--- config.mk ---
export PLATFORM = asap7
export DESIGN_NAME = loop_progress_monitor
export DESIGN_NICKNAME = d
export VERILOG_FILES = /design/src/rtl/loop_progress_monitor.sv
export SDC_FILE = /design/constraint.sdc
export NUM_CORES = 1
export LEC_CHECK = 0
export BUFFER_PORTS_ARGS = -buffer_cell BUFx2_ASAP7_75t_R
export CORE_MARGIN = 1.2
export CORE_UTILIZATION = 45
export CORNER = TC
export CTS_CLUSTER_DIAMETER = 25
export DETAILED_ROUTE_END_ITERATION = 8
export GPL_ROUTABILITY_DRIVEN = 0
export GPL_TIMING_DRIVEN = 0
export PLACE_DENSITY = 0.68
export SLEW_MARGIN = 20
export SYNTH_ARGS = -nofsm -noshare
export SYNTH_HDL_FRONTEND = slang
export SYNTH_SLANG_ARGS = --single-unit
--- constraint.sdc ---
# times in ps, capacitances in fF
create_clock -name clk -period 400 [get_ports clk]
set_clock_uncertainty 10 [all_clocks]
set_input_delay 40 -clock clk [delete_from_list [all_inputs] [get_ports clk]]
set_output_delay 40 -clock clk [all_outputs]
set_load 1 [all_outputs]
--- src/rtl/loop_progress_monitor.sv ---
// loop_progress_monitor: checks a bounded x/y/size loop counter for reset values, stepping, invariant and termination.
// Optional stall watchdog (error code 6) is enabled by defining LOOP_MONITOR_TIMEOUT_EN.
module loop_progress_monitor #(
  parameter int W           = 8,
  parameter int INIT_X      = 1,
  parameter int INIT_Y      = 0,
  parameter int INIT_SIZE   = 230,
  parameter int CW          = 16,
  parameter int STALL_LIMIT = 64
) (
  input  logic          clk,
  input  logic          rst,
  input  logic          selector,
  input  logic [W-1:0]  x,
  input  logic [W-1:0]  y,
  input  logic [W-1:0]  size,
  output logic          done,
  output logic          err,
  output logic [2:0]    err_code,
  output logic [CW-1:0] step_count,
  output logic [CW-1:0] stall_count
);
  typedef enum logic [1:0] {IDLE, RUN, DONE, ERROR} state_t;
  if (STALL_LIMIT < 1) $error("STALL_LIMIT must be positive");
  state_t        r_state, w_next;
  logic [W-1:0]  r_px, r_py, r_ps;
  logic          r_psel;
  logic [2:0]    r_code, w_code, w_init_code, w_run_code, w_done_code;
  logic [CW-1:0] r_steps, r_stalls;
  logic          w_adv, w_step_bad, w_size_bad, w_inv_bad, w_term_bad, w_to, w_xy_chg;
  assign w_adv      = r_psel && (r_px <= r_ps);
  assign w_xy_chg   = (x != r_px) || (y != r_py);
  assign w_step_bad = w_adv ? (x != W'(r_px + 1'b1) || y != W'(r_py + 1'b1)) : w_xy_chg;
  assign w_size_bad = size != r_ps;
  assign w_inv_bad  = x != W'(y + 1'b1);
  assign w_term_bad = (x > size) && (y != size);
`ifdef LOOP_MONITOR_TIMEOUT_EN
  localparam int WDW = $clog2(STALL_LIMIT + 1);
  logic [WDW-1:0] r_wd;
  // r_wd holds the stalls already seen, so the STALL_LIMIT-th stall trips here
  assign w_to = !w_adv && (r_wd == WDW'(STALL_LIMIT - 1));
  always_ff @(posedge clk) begin
    if (rst) r_wd <= '0;
    else if (r_state == RUN && w_code == 3'd0) r_wd <= w_adv ? '0 : r_wd + 1'b1;
  end
`else
  assign w_to = 1'b0;
`endif
  assign w_init_code = (x == W'(INIT_X) && y == W'(INIT_Y) && size == W'(INIT_SIZE)) ? 3'd0 : 3'd1;
  assign w_run_code  = w_step_bad ? 3'd2 : w_size_bad ? 3'd3 : w_inv_bad ? 3'd4 :
                       w_term_bad ? 3'd5 : w_to ? 3'd6 : 3'd0;
  assign w_done_code = w_xy_chg ? 3'd2 : w_size_bad ? 3'd3 : 3'd0;
  always_comb begin
    w_code = r_state == IDLE ? w_init_code : r_state == RUN ? w_run_code :
             r_state == DONE ? w_done_code : 3'd0;
    w_next = (r_state == ERROR || w_code != 3'd0) ? ERROR :
             r_state == IDLE ? RUN :
             (r_state == RUN && x > size) ? DONE : r_state;
  end
  always_ff @(posedge clk) begin
    if (rst) begin
      r_state  <= IDLE;
      r_px     <= '0;
      r_py     <= '0;
      r_ps     <= '0;
      r_psel   <= 1'b0;
      r_code   <= 3'd0;
      r_steps  <= '0;
      r_stalls <= '0;
    end else begin
      r_state <= w_next;
      r_px    <= x;
      r_py    <= y;
      r_ps    <= size;
      r_psel  <= selector;
      if (w_code != 3'd0) r_code <= w_code;
      if (r_state == RUN && w_code == 3'd0 && w_adv && !(&r_steps)) r_steps <= r_steps + 1'b1;
      if (r_state == RUN && w_code == 3'd0 && !w_adv && !(&r_stalls)) r_stalls <= r_stalls + 1'b1;
    end
  end
  assign done        = r_state == DONE;
  assign err         = r_state == ERROR;
  assign err_code    = r_code;
  assign step_count  = r_steps;
  assign stall_count = r_stalls;
endmodule

Word-level counts from Yosys, hierarchy flattened. Cells that the tools add are included.

Register bits after elaboration: 62. Output and inout port bits: 37.

Add/subtract/negate cells: 5. $lt $le $gt $ge: 2. Eq/ne operators: 12. Mux-type cells: 14. Reductions and logical operators: 23.

Operators by type and width (number): $ne 8x8->1 (7); $add 16x1->16 const B (2); $reduce_and 16->1 (2); $add 8x1->8 const B (3); $mux 3 (6); $mux 2 (6); $logic_and 1x1->1 (10); $eq 8x1->1 const B (1); $eq 8x8->1 const B (1); $gt 8x8->1 (1); $le 8x8->1 (1); $logic_not 8->1 (1); $reduce_bool 3->1 (2); $eq 2x2->1 const B (2); $logic_not 1->1 (3); $logic_not 3->1 (1); $logic_or 1x1->1 (3); $eq 2x1->1 const B (1); $logic_not 2->1 (1); $mux 1 (2).

Longest topological paths before layout. Gate-level depths: netlist (run 1).

Depth in word-level cells: 12. Gate-level depth with buffers: 12. Depth with buffers taken out: 9.

Worst setup path before layout (run 1). No wires, ideal clock.

Path type: register to register. Start point: register r_stalls[1] (netlist: stall_count[1]). End point: register r_stalls[4] (netlist: stall_count[4]). Library setup time: 20.6 ps. Data arrival time: 429.7 ps. Slack: -60.3 ps. Stages on the path, launching flop included: 12. Buffers on the path: 2. Clock period less this slack: 460.3 ps. Path through: DFFHQNx1 BUFx6f OR5x1 OR3x1 OR3x1 OR5x1 OR3x1 OR2x2 AND4x2 BUFx6f AND5x1 OAI21x1.

Cells in the longest elaborated chain, start to end: 3. Elaborated cells on any way between the ends: 4.

RTL lines: from (decl) (line 29) `logic [CW-1:0] r_steps, r_stalls;`; from (signal assigned) (line 78) `if (r_state == RUN && w_code == 3'd0 && !w_adv && !(&r_stalls)) r_stalls <= r_stalls + 1'b1;`; branches (longest 3 deep; another with $add 16x1->16).

Parallel ways; which one is timed is not known. A chain may end at the register's enable or synchronous reset.

Worst setup path in the final report (run 1).
Start point: register r_steps[3] (netlist: step_count[3]). End point: register r_steps[4] (netlist: step_count[4]).

Cells in the longest elaborated chain, start to end: 3. Elaborated cells on any way between the ends: 4.

RTL lines: from (decl) (line 29); from (signal assigned) (line 77) `if (r_state == RUN && w_code == 3'd0 && w_adv && !(&r_steps)) r_steps <= r_steps + 1'b1;`; branches (longest 3 deep; another with $add 16x1->16).

Parallel ways; which one is timed is not known.

==> results of run 1 <==
==> what timing repair did <==
action                                  CTS  global route
hold endpoints to repair                 17             6
cloned                                    3             3
pin swaps                                24            40
resized for setup                        21            19
hold buffers                             17             6
setup buffers                            36             6
endpoints found under the setup margin   37            37
==> area by class of cell <==
| type | count | area [um2] |
|---|---|---|
| well taps | 88 | 2.57 |
| clock inverters | 2 | 0.146 |
| repair buffers | 118 | 9.99 |
| fillers | 747 | 59.9 |
| flip-flops and latches | 62 | 18.1 |
| plain buffers | 39 | 4.29 |
| clock buffers | 13 | 1.56 |
| inverters | 73 | 3.19 |
| multi-input cells | 395 | 45.2 |
==> where the power goes <==
group	total (mW)	switching [mW]	internal (mW)
logic	0.114	0.0508	0.0631
clock network	0.143	0.0704	0.0722
registers	0.191	0.00464	0.187
total	0.448	0.126	0.322
==> worst max-delay path, cell delays in order, from the launching register on <==
cell,delay (ps)
DFFHQNx1,63
OR5x1,49
OR3x1,35
OR3x2,38
OR5x1,54
OR4x1,44
NAND2x1,18
AO21x2,28
BUFx3,26
OR3x1,17
AO21x1,18
==> cells by family (layout without fill, tap and decap cells) <==
| group | after synthesis | after routing | synth area share (%) |
|---|---|---|---|
| compound gates | 77 | 77 | 12.2 |
| xor+xnor | 67 | 67 | 15.8 |
| fa+ha+maj | 2 | 2 | 0.387 |
| buf+inv | 113 | 245 | 9.27 |
| flops | 62 | 62 | 26.7 |
| simple gates | 249 | 249 | 35.6 |
==> layer usage <==
layer  wire [um]  global-route usage, %  up-vias
M4           139                   2.47       50
M6             0                      0        0
M5            51                   3.17        0
M1             -                      -     2219
M7             0                      0        -
M3           838                   19.5      347
M2           587                   18.8     3000
==> registers in the layout (all words and copies together), names as in the netlist <==
name,flops
stall_count,16
r_ps,8
r_py,8
r_state,2
r_px,8
step_count,16
err_code,3
r_psel,1
==> how the worst max path moves through the flow <==
stage,from,to,depth (start not counted)
floorplan,stall_count[1]$_SDFFE_PP0P_,stall_count[4]$_SDFFE_PP0P_,11
finish,step_count[3]$_SDFFE_PP0P_,step_count[4]$_SDFFE_PP0P_,10
detailed placement,stall_count[1]$_SDFFE_PP0P_,stall_count[4]$_SDFFE_PP0P_,11
global route,r_px[0]$_SDFF_PP0_,step_count[14]$_SDFFE_PP0P_,12
global placement,stall_count[0]$_SDFFE_PP0P_,stall_count[4]$_SDFFE_PP0P_,10
CTS,step_count[3]$_SDFFE_PP0P_,step_count[11]$_SDFFE_PP0P_,10
==> layout by cell type, fill, tap and decap left out, types with 24 or more instances in the layout <==
master and n:
XNOR2x2 24, BUFx3 39, AO21x1 34, BUFx2 95, OR4x1 27, XOR2x2 43
INVx1 73, NOR2x1 39, DFFHQNx1 58, OR3x1 28, AND2x2 42
==> through the flow <==
step           util, %  worst slack [ps]  hold WS (ps)  TNS, ps  area [um2]
2_1_floorplan        -             -55.7          36.0    -1182        68.7
3_3_place_gp      51.5             -78.3          45.4    -2113        74.7
3_5_place_dp      51.5             -83.5          45.4    -2281        74.7
4_1_cts           56.6             -15.3         0.250     -339        82.1
5_1_grt           58.7             -24.3         0.209     -678        85.1
6_report          58.7             -15.4          3.00     -350        85.1
==> metrics.csv, run 1 <==
metric,value,unit
run_status,"finished, violations left",
violations,negative setup slack,
detailed_place_hpwl,1.14,mm
initialDrtViolationCount,106,
drt_first_pass_iters,3,
starting_density,46.8,%
hold_path_end,r_px[4]$_SDFF_PP0_,
wirelength,1.62,mm
remaining_drc_errors,0,
asyncSetResetFlopFracSynth,0,%
max_cap_violations,0,
ir_drop,1.50,mV
yosys-top-cells-area,"DFFHQNx1 (27%), XOR2x2 (10%), XNOR2x2 (5.7%), AND2x2 (5.5%), NOR2x1 (5.0%)",
worst_slack,-15.4,ps
core_area,145,um2
r2r-start,step_count[3]$_SDFFE_PP0P_,
crit_type,reg2reg,
vias,5616,
min-delay-start,x[4],
floorplan.die.width,14.7,um
cts_max_path_buffers,2,
r2r-end,step_count[4]$_SDFFE_PP0P_,
globalRouteOverflowTotal,0,
synthDominantCellAreaShare,26.7,%
num_rows,44,
critical_path_peak_fanout,5,
ios,64,
timing.final.setup_violations,34,
power_density,5260,nW/um2
slew_headroom,80.1,%
placement.io_buffers,47,
end_kind,flop,
critPathArrivalTime,458,ps
grt_first_pass_wirelength,2.50,mm
synthTopCellsByCount,"INVx1 (73), DFFHQNx1 (62), AND2x2 (43), XOR2x2 (43), NOR2x1 (39)",
synth_cells,570,
summed_instance_area_of_the_synthesized_netlist,67.8,um2
fin_crit_sh,104,%
placed_cells,705,
clk_pin_slew,22,ps
netlist-cell-type-count,36,
synth_most_common_cell,INVx1,
cellLeakagePower,81.9,nW
cts-buffers-inserted,9,
reg2reg_setup_slack,-15,ps
yosysWarningCount,1,
setup.worst_path.start_class,flop,
mean_post_synth_cell_area,0.119,um2
seq_area_frac_synth,26.7,%
cts_h_tree_depth,3,
reg2reg_depth,10,
synthesis.nets,597,
hold_class,in2reg,
vias_in_the_first_global_route,5248,
clockRootBuffer,BUFx4,
hold_depth,2,
postRouteAntennaNets,0,
num_antenna_cells,0,
worst-slew-pin-transition,63.7,ps
route.detailed.vias_per_inst,7.11,
ratio_of_cells_with_drive_above_1_in_the_final_layout,47.6,%
dieArea,215,um2
area.growth.synth_to_final,25.5,%
achievable-frequency,2.41,GHz
routed_wire_length_per_instance,2.05,um
slew_viol_final,0,
clock_sinks,62,
synth.ff_latch_count,62,
ys.flop_type,DFFHQNx1,
period_minus_slack,415,ps
worstSkewPairLatency,65,ps
largest_net_degree_at_the_start_of_global_routing,11,
crit_required,442,ps
tritoncts,done,
globalRouteTotalUtil,9.12,%
nNetsFinal,725,
layout.cells.non_filler,790,
die_height,14.7,um
cell_taking_the_most_area_after_synthesis,DFFHQNx1,
setup_repair_after_global_routing_missed_its_margin,true,
post-layout-total-power,448,uW
report.final.hold_viol_count,0,
Power figures use the tool's default switching activity.
==> run 2: changes to the inputs <==
SKIP_LAST_GASP = 1   (was unset)
==> run 2 against run 1 <==
  * The flow still finishes with violations (negative setup slack)
  * Clock-buffer cell count did not move
  * Via count fell by 0.82%
  * Combinational power barely moved
  * Wire length fell by 1.7%
  * First-iteration DRC count rose by 14%
  * Core utilization fell by 0.74 points
  * Largest power group unchanged
  * Sequential power barely moved
  * Final cell count fell by 0.13%
==> metrics.csv, run 2 (synthesis results as in run 1) <==
metric,value,unit,change
run_status,"finished, violations left",,
violations,negative setup slack,,
timing.final.setup_violations,34,,unchanged
largest_net_degree_at_the_start_of_global_routing,11,,unchanged
hold_class,in2reg,,
cts_max_path_buffers,2,,unchanged
setup.worst_path.start_class,flop,,
internal-power,322,uW,about the same
wl_m2,583,um,-0.68%
globalRouteOverflowTotal,0,,unchanged
worst_slack,-14.9,ps,+0.526 ps
routed_wire_length_per_instance,2.01,um,-1.5%
finalInstanceArea,84.0,um2,-1.3%
report.final.hold_viol_count,0,,unchanged
power.combinational.fraction,25.5,%,about the same
wl_m3,822,um,-1.9%
critical_path.max_stage_delay,59,ps,-4 ps
tritoncts,done,,
setup_repair_after_global_routing_missed_its_margin,true,,
power_density,5320,nW/um2,+1.1%
vias,5570,,-0.82%
floorplan.die.width,14.7,um,unchanged
globalRouteTotalUtil,9.13,%,+0.0098 points
fin_crit_sh,104,%,-0.13 points
clk_pin_slew,22,ps,about the same
starting_density,46.8,%,unchanged
crit_required,445,ps,+2 ps
critical_path.most_common_cell,OR3x1,,
wirelength,1.59,mm,-1.7%
grt_first_pass_wirelength,2.51,mm,about the same
p_clk_share,31.8,%,about the same
remaining_drc_errors,0,,unchanged
cellLeakagePower,80.8,nW,-1.3%
drt_first_pass_iters,4,,+1
end_kind,flop,,
num_rows,44,,unchanged
ios,64,,unchanged
achievable-frequency,2.41,GHz,+0.13%
num_antenna_cells,0,,unchanged
postPlaceCellArea,74.7,um2,unchanged
ratio_of_cells_with_drive_above_1_in_the_final_layout,46.8,%,-0.79 points
clock_sinks,62,,unchanged
critical_path_peak_fanout,5,,unchanged
clockRootBuffer,BUFx4,,
postRouteAntennaNets,0,,unchanged
slew_viol_final,0,,unchanged
crit_type,reg2reg,,
vias_in_the_first_global_route,5241,,-0.13%
cts_h_tree_depth,3,,unchanged
net-switching-power,125,uW,-0.70%
m4_length,133,um,-4.3%
area.growth.synth_to_final,23.9,%,
ir_drop,1.50,mV,-0.38%
initialDrtViolationCount,121,,+14%
final_cell_mix,"BUFx2 (95), INVx1 (73), DFFHQNx1 (58), XOR2x2 (43), AND2x2 (42)",,
placement.io_buffers,47,,unchanged
critPathArrivalTime,460,ps,+2 ps
crit_chain,OR5x1 -> OR3x1 -> OR3x2 -> OR5x1 -> OR3x1 -> BUFx3 -> NOR2x1 -> OR4x2 -> BUFx6f -> OR3x1 -> AND3x1,,
layout.cells.most_common,BUFx2,,
die_height,14.7,um,unchanged
route.detailed.vias_per_inst,7.06,,-0.69%
nNetsFinal,724,,-0.14%
max_cap_violations,0,,unchanged
cts-buffers-inserted,9,,unchanged
detailed_place_hpwl,1.14,mm,unchanged
worstSkewPairLatency,64,ps,about the same
period_minus_slack,415,ps,-0.526 ps
p_seq_share,42.8,%,about the same
critical_path.slowest_cell,DFFHQNx1,,
worst-slew-pin-transition,63.3,ps,-0.381 ps
net_switching_fraction_of_the_power,28.0,%,-0.15 points
slew_headroom,80.2,%,+0.12 points
dieArea,215,um2,unchanged
core_area,145,um2,unchanged
final.setup.tns,-331,ps,+18.8 ps
[run 2: cell types whose count changed in the layout (fill, tap and decap cells not counted)]
| cell | before | now |
|---|---|---|
| AND5x2 | 9 | 4 |
| BUFx3 | 39 | 38 |
| BUFx6f | 18 | 19 |
| AND5x1 | 17 | 22 |
| BUFx12f | 5 | 4 |
[run 2: cell type report]
type,instances,area (um2)
multi-input cells,395,44.4
inverters,73,3.19
plain buffers,39,4.23
clock inverters,2,0.146
well taps,88,2.57
clock buffers,13,1.56
flip-flops and latches,62,18.1
fillers,751,61.0
repair buffers,117,9.84
[run 2: worst max-delay path: cells and delay by family, from the launching register on]
kind          cells  cell delay [ps]
buf+inv           2               44
flops             1               59
simple gates      9              290
[run 2: power by group through the flow]
stage | sequential [mW] | combinational (mW) | clock (mW)
detailed placement | 0.200 | 0.100 | 0
global placement | 0.200 | 0.0993 | 0
finish | 0.191 | 0.114 | 0.142
global route | 0.192 | 0.119 | 0.149
CTS | 0.191 | 0.110 | 0.143
floorplan | 0.199 | 0.0864 | 0
[run 2: what timing repair did]
action                     4_1_cts  5_1_grt
setup buffers                   36        6
setup endpoints to repair       37       37
hold buffers                    17        6
pin swaps                       23       36
gates cloned                     3        2
resized for setup               21       12
hold endpoints to repair        17        6
[run 2: final timing paths]
check | cells after the start | startpoint | endpoint | slack [ps]
worst max-delay path | 11 | stall_count[4]$_SDFFE_PP0P_ | stall_count[0]$_SDFFE_PP0P_ | -15
worst min-delay path | 2 | x[4] | r_px[4]$_SDFF_PP0_ | 3
worst max register to register | 11 | stall_count[4]$_SDFFE_PP0P_ | stall_count[0]$_SDFFE_PP0P_ | -15
worst min register to register | 1 | err_code[2]$_SDFFE_PP0P_ | err_code[2]$_SDFFE_PP0P_ | 44
[run 2: per-layer routing]
metal / vias to the layer above / global-route usage, % / part of all wire, %
M4: 50 / 2.47 / 8.4
M6: 0 / 0 / 0
M1: 2217 / - / -
M3: 340 / 19.5 / 52
M5: 0 / 3.17 / 3.1
M2: 2963 / 18.9 / 37
M7: - / 0 / 0
[run 2: through the flow]
step / hold slack [ps] / util, % / total power [mW] / setup slack [ps] / std cells
global route: 0.209 / 58.0 / 0.459 / -24.3 / 789
global placement: 45.4 / 51.5 / 0.299 / -78.3 / 705
CTS: 0.250 / 56.6 / 0.445 / -15.3 / 776
detailed placement: 45.4 / 51.5 / 0.300 / -83.5 / 705
floorplan: 36.0 / - / 0.285 / -55.7 / 570
finish: 2.62 / 58.0 / 0.447 / -14.9 / 789
==> run 3: changes to the inputs <==
CORE_MARGIN = unset   (was 1.2)
==> run 3 against run 2 <==
  * The flow still finishes with violations (negative setup slack)
  * Critical path depth is 1 lower
  * Via count is 0.23% lower
  * Flip-flop and latch count stayed put
  * Die area is 5.4% lower
  * Clock power hardly changed
  * Maximum frequency is 0.11% higher
  * Global-route usage is 0.44 points higher
==> metrics.csv, run 3 (synthesis results as in run 1) <==
metric,value,unit,change
run_status,"finished, violations left",,
violations,negative setup slack,,
finalInstanceArea,86.6,um2,+3.0%
vias,5557,,-0.23%
power_density,5150,nW/um2,-3.1%
nNetsFinal,727,,+0.41%
clockRootBuffer,BUFx4,,
grt_first_pass_wirelength,2.53,mm,+1.0%
worstSkewPairLatency,64,ps,about the same
vias_in_the_first_global_route,5316,,+1.4%
setup.worst_path.start_class,flop,,
nFillCells,807,,+7.5%
wirelength,1.66,mm,+4.5%
postPlaceCellArea,74.8,um2,about the same
multi_input_comb_area,46.6,um2,+5.0%
tritoncts,done,,
setup_repair_after_global_routing_missed_its_margin,true,,
clk_pin_slew,20,ps,-2 ps
crit_required,452,ps,+7 ps
routed_wire_length_per_instance,2.09,um,+3.7%
worst-slew-pin-transition,67.0,ps,+3.64 ps
final_cell_mix,"BUFx2 (96), INVx1 (73), DFFHQNx1 (58), XOR2x2 (43), BUFx3 (43)",,
worst_slack,-14.4,ps,+0.467 ps
globalRouteTotalUtil,9.57,%,+0.44 points
remaining_drc_errors,0,,unchanged
area.growth.synth_to_final,27.7,%,
cts-buffers-inserted,9,,unchanged
layout.cells.most_common,BUFx2,,
route.detailed.vias_per_inst,6.99,,-0.99%
fin_crit_sh,104,%,-0.12 points
drt_first_pass_iters,4,,unchanged
achievable-frequency,2.41,GHz,+0.11%
seqCellArea,18.1,um2,unchanged
period_minus_slack,414,ps,-0.467 ps
floorplan.die.width,14.3,um,-2.7%
ir_drop,1.89,mV,+26%
report.final.hold_viol_count,0,,unchanged
max_cap_violations,0,,unchanged
starting_density,45.7,%,-1.0 points
die_height,14.3,um,-2.7%
post-layout-total-power,446,uW,-0.19%
critical_path_peak_fanout,5,,unchanged
initialDrtViolationCount,99,,-18%
postRouteAntennaNets,0,,unchanged
cts_h_tree_depth,3,,unchanged
slew_headroom,79.1,%,-1.1 points
detailed_place_hpwl,1.14,mm,+0.13%
clock_sinks,62,,unchanged
placement.io_buffers,47,,unchanged
cellLeakagePower,82.6,nW,+2.2%
cts_max_path_buffers,2,,unchanged
layout.core_utilization,58.4,%,+0.43 points
ratio_of_cells_with_drive_above_1_in_the_final_layout,48.8,%,+2.0 points
timing.final.setup_violations,33,,-2.9%
dieArea,204,um2,-5.4%
num_antenna_cells,0,,unchanged
largest_net_degree_at_the_start_of_global_routing,11,,unchanged
end_kind,flop,,
dpl_worst_slack,-81.0,ps,+2.44 ps
crit_type,reg2reg,,
slew_viol_final,0,,unchanged
critPathArrivalTime,466,ps,+6 ps
num_rows,45,,+2.3%
hold_class,in2reg,,
ios,64,,unchanged
globalRouteOverflowTotal,0,,unchanged
core_area,148,um2,+2.3%
whs,3.49,ps,+0.872 ps
## run 3: cell count changes in the layout (fill, tap and decap cells not counted), sizes merged
cell	before	now
BUF	169	173
## run 3: final timing paths
path	from	to	slack [ps]	cells past startpoint
max	r_px[2]$_SDFF_PP0_	stall_count[3]$_SDFFE_PP0P_	-14	10
min reg2reg	err_code[1]$_SDFFE_PP0P_	err_code[1]$_SDFFE_PP0P_	44	1
min	size[1]	r_ps[1]$_SDFF_PP0_	3	2
max reg2reg	r_px[2]$_SDFF_PP0_	stall_count[3]$_SDFFE_PP0P_	-14	10
## run 3: cell type report
class	instances	area share, %
plain buffers	39	4.92
clock buffers	14	1.84
clock inverters	2	0.168
inverters	73	3.69
multi-input cells	395	53.8
flip-flops and latches	62	20.9
well taps	90	3.03
repair buffers	120	11.6
## run 3: metrics by stage
stage | instances | TNS, ps
floorplan | 570 | -1182
global placement | 707 | -2089
detailed placement | 707 | -2170
CTS | 783 | -229
global route | 795 | -581
finish | 795 | -297
## run 3: critical path, cell delays in order, from the launching register on
cell      delay (ps)
DFFHQNx1          72
XOR2x2            44
AND4x1            30
AND4x2            44
AND3x1            27
OR3x1             22
AOI21x1           17
OR4x2             48
BUFx3             25
OR5x1             48
AO21x1            23
## run 3: layer usage
| layer | share of wire (%) | global-route usage (%) | routed length [um] |
|---|---|---|---|
| M5 | 1.9 | 2.17 | 31 |
| M7 | 0 | 0 | 0 |
| M3 | 54 | 21.2 | 891 |
| M2 | 37 | 19.6 | 616 |
| M4 | 7.3 | 3.00 | 121 |
| M6 | 0 | 0 | 0 |
## run 3: repair_timing
action / in CTS / in global routing
gates resized for setup: 26 / 22
endpoints found under the setup margin: 37 / 36
pin swaps: 33 / 23
hold buffers: 17 / 5
setup buffers: 40 / 5
gates cloned: 3 / 3
hold endpoints to repair: 16 / 5
## run 3: power breakdown
| group | total, mW | switching, mW | internal [mW] |
|---|---|---|---|
| combinational | 0.113 | 0.0512 | 0.0619 |
| sequential | 0.191 | 0.00470 | 0.187 |
| clock | 0.142 | 0.0693 | 0.0725 |
| total | 0.446 | 0.125 | 0.321 |
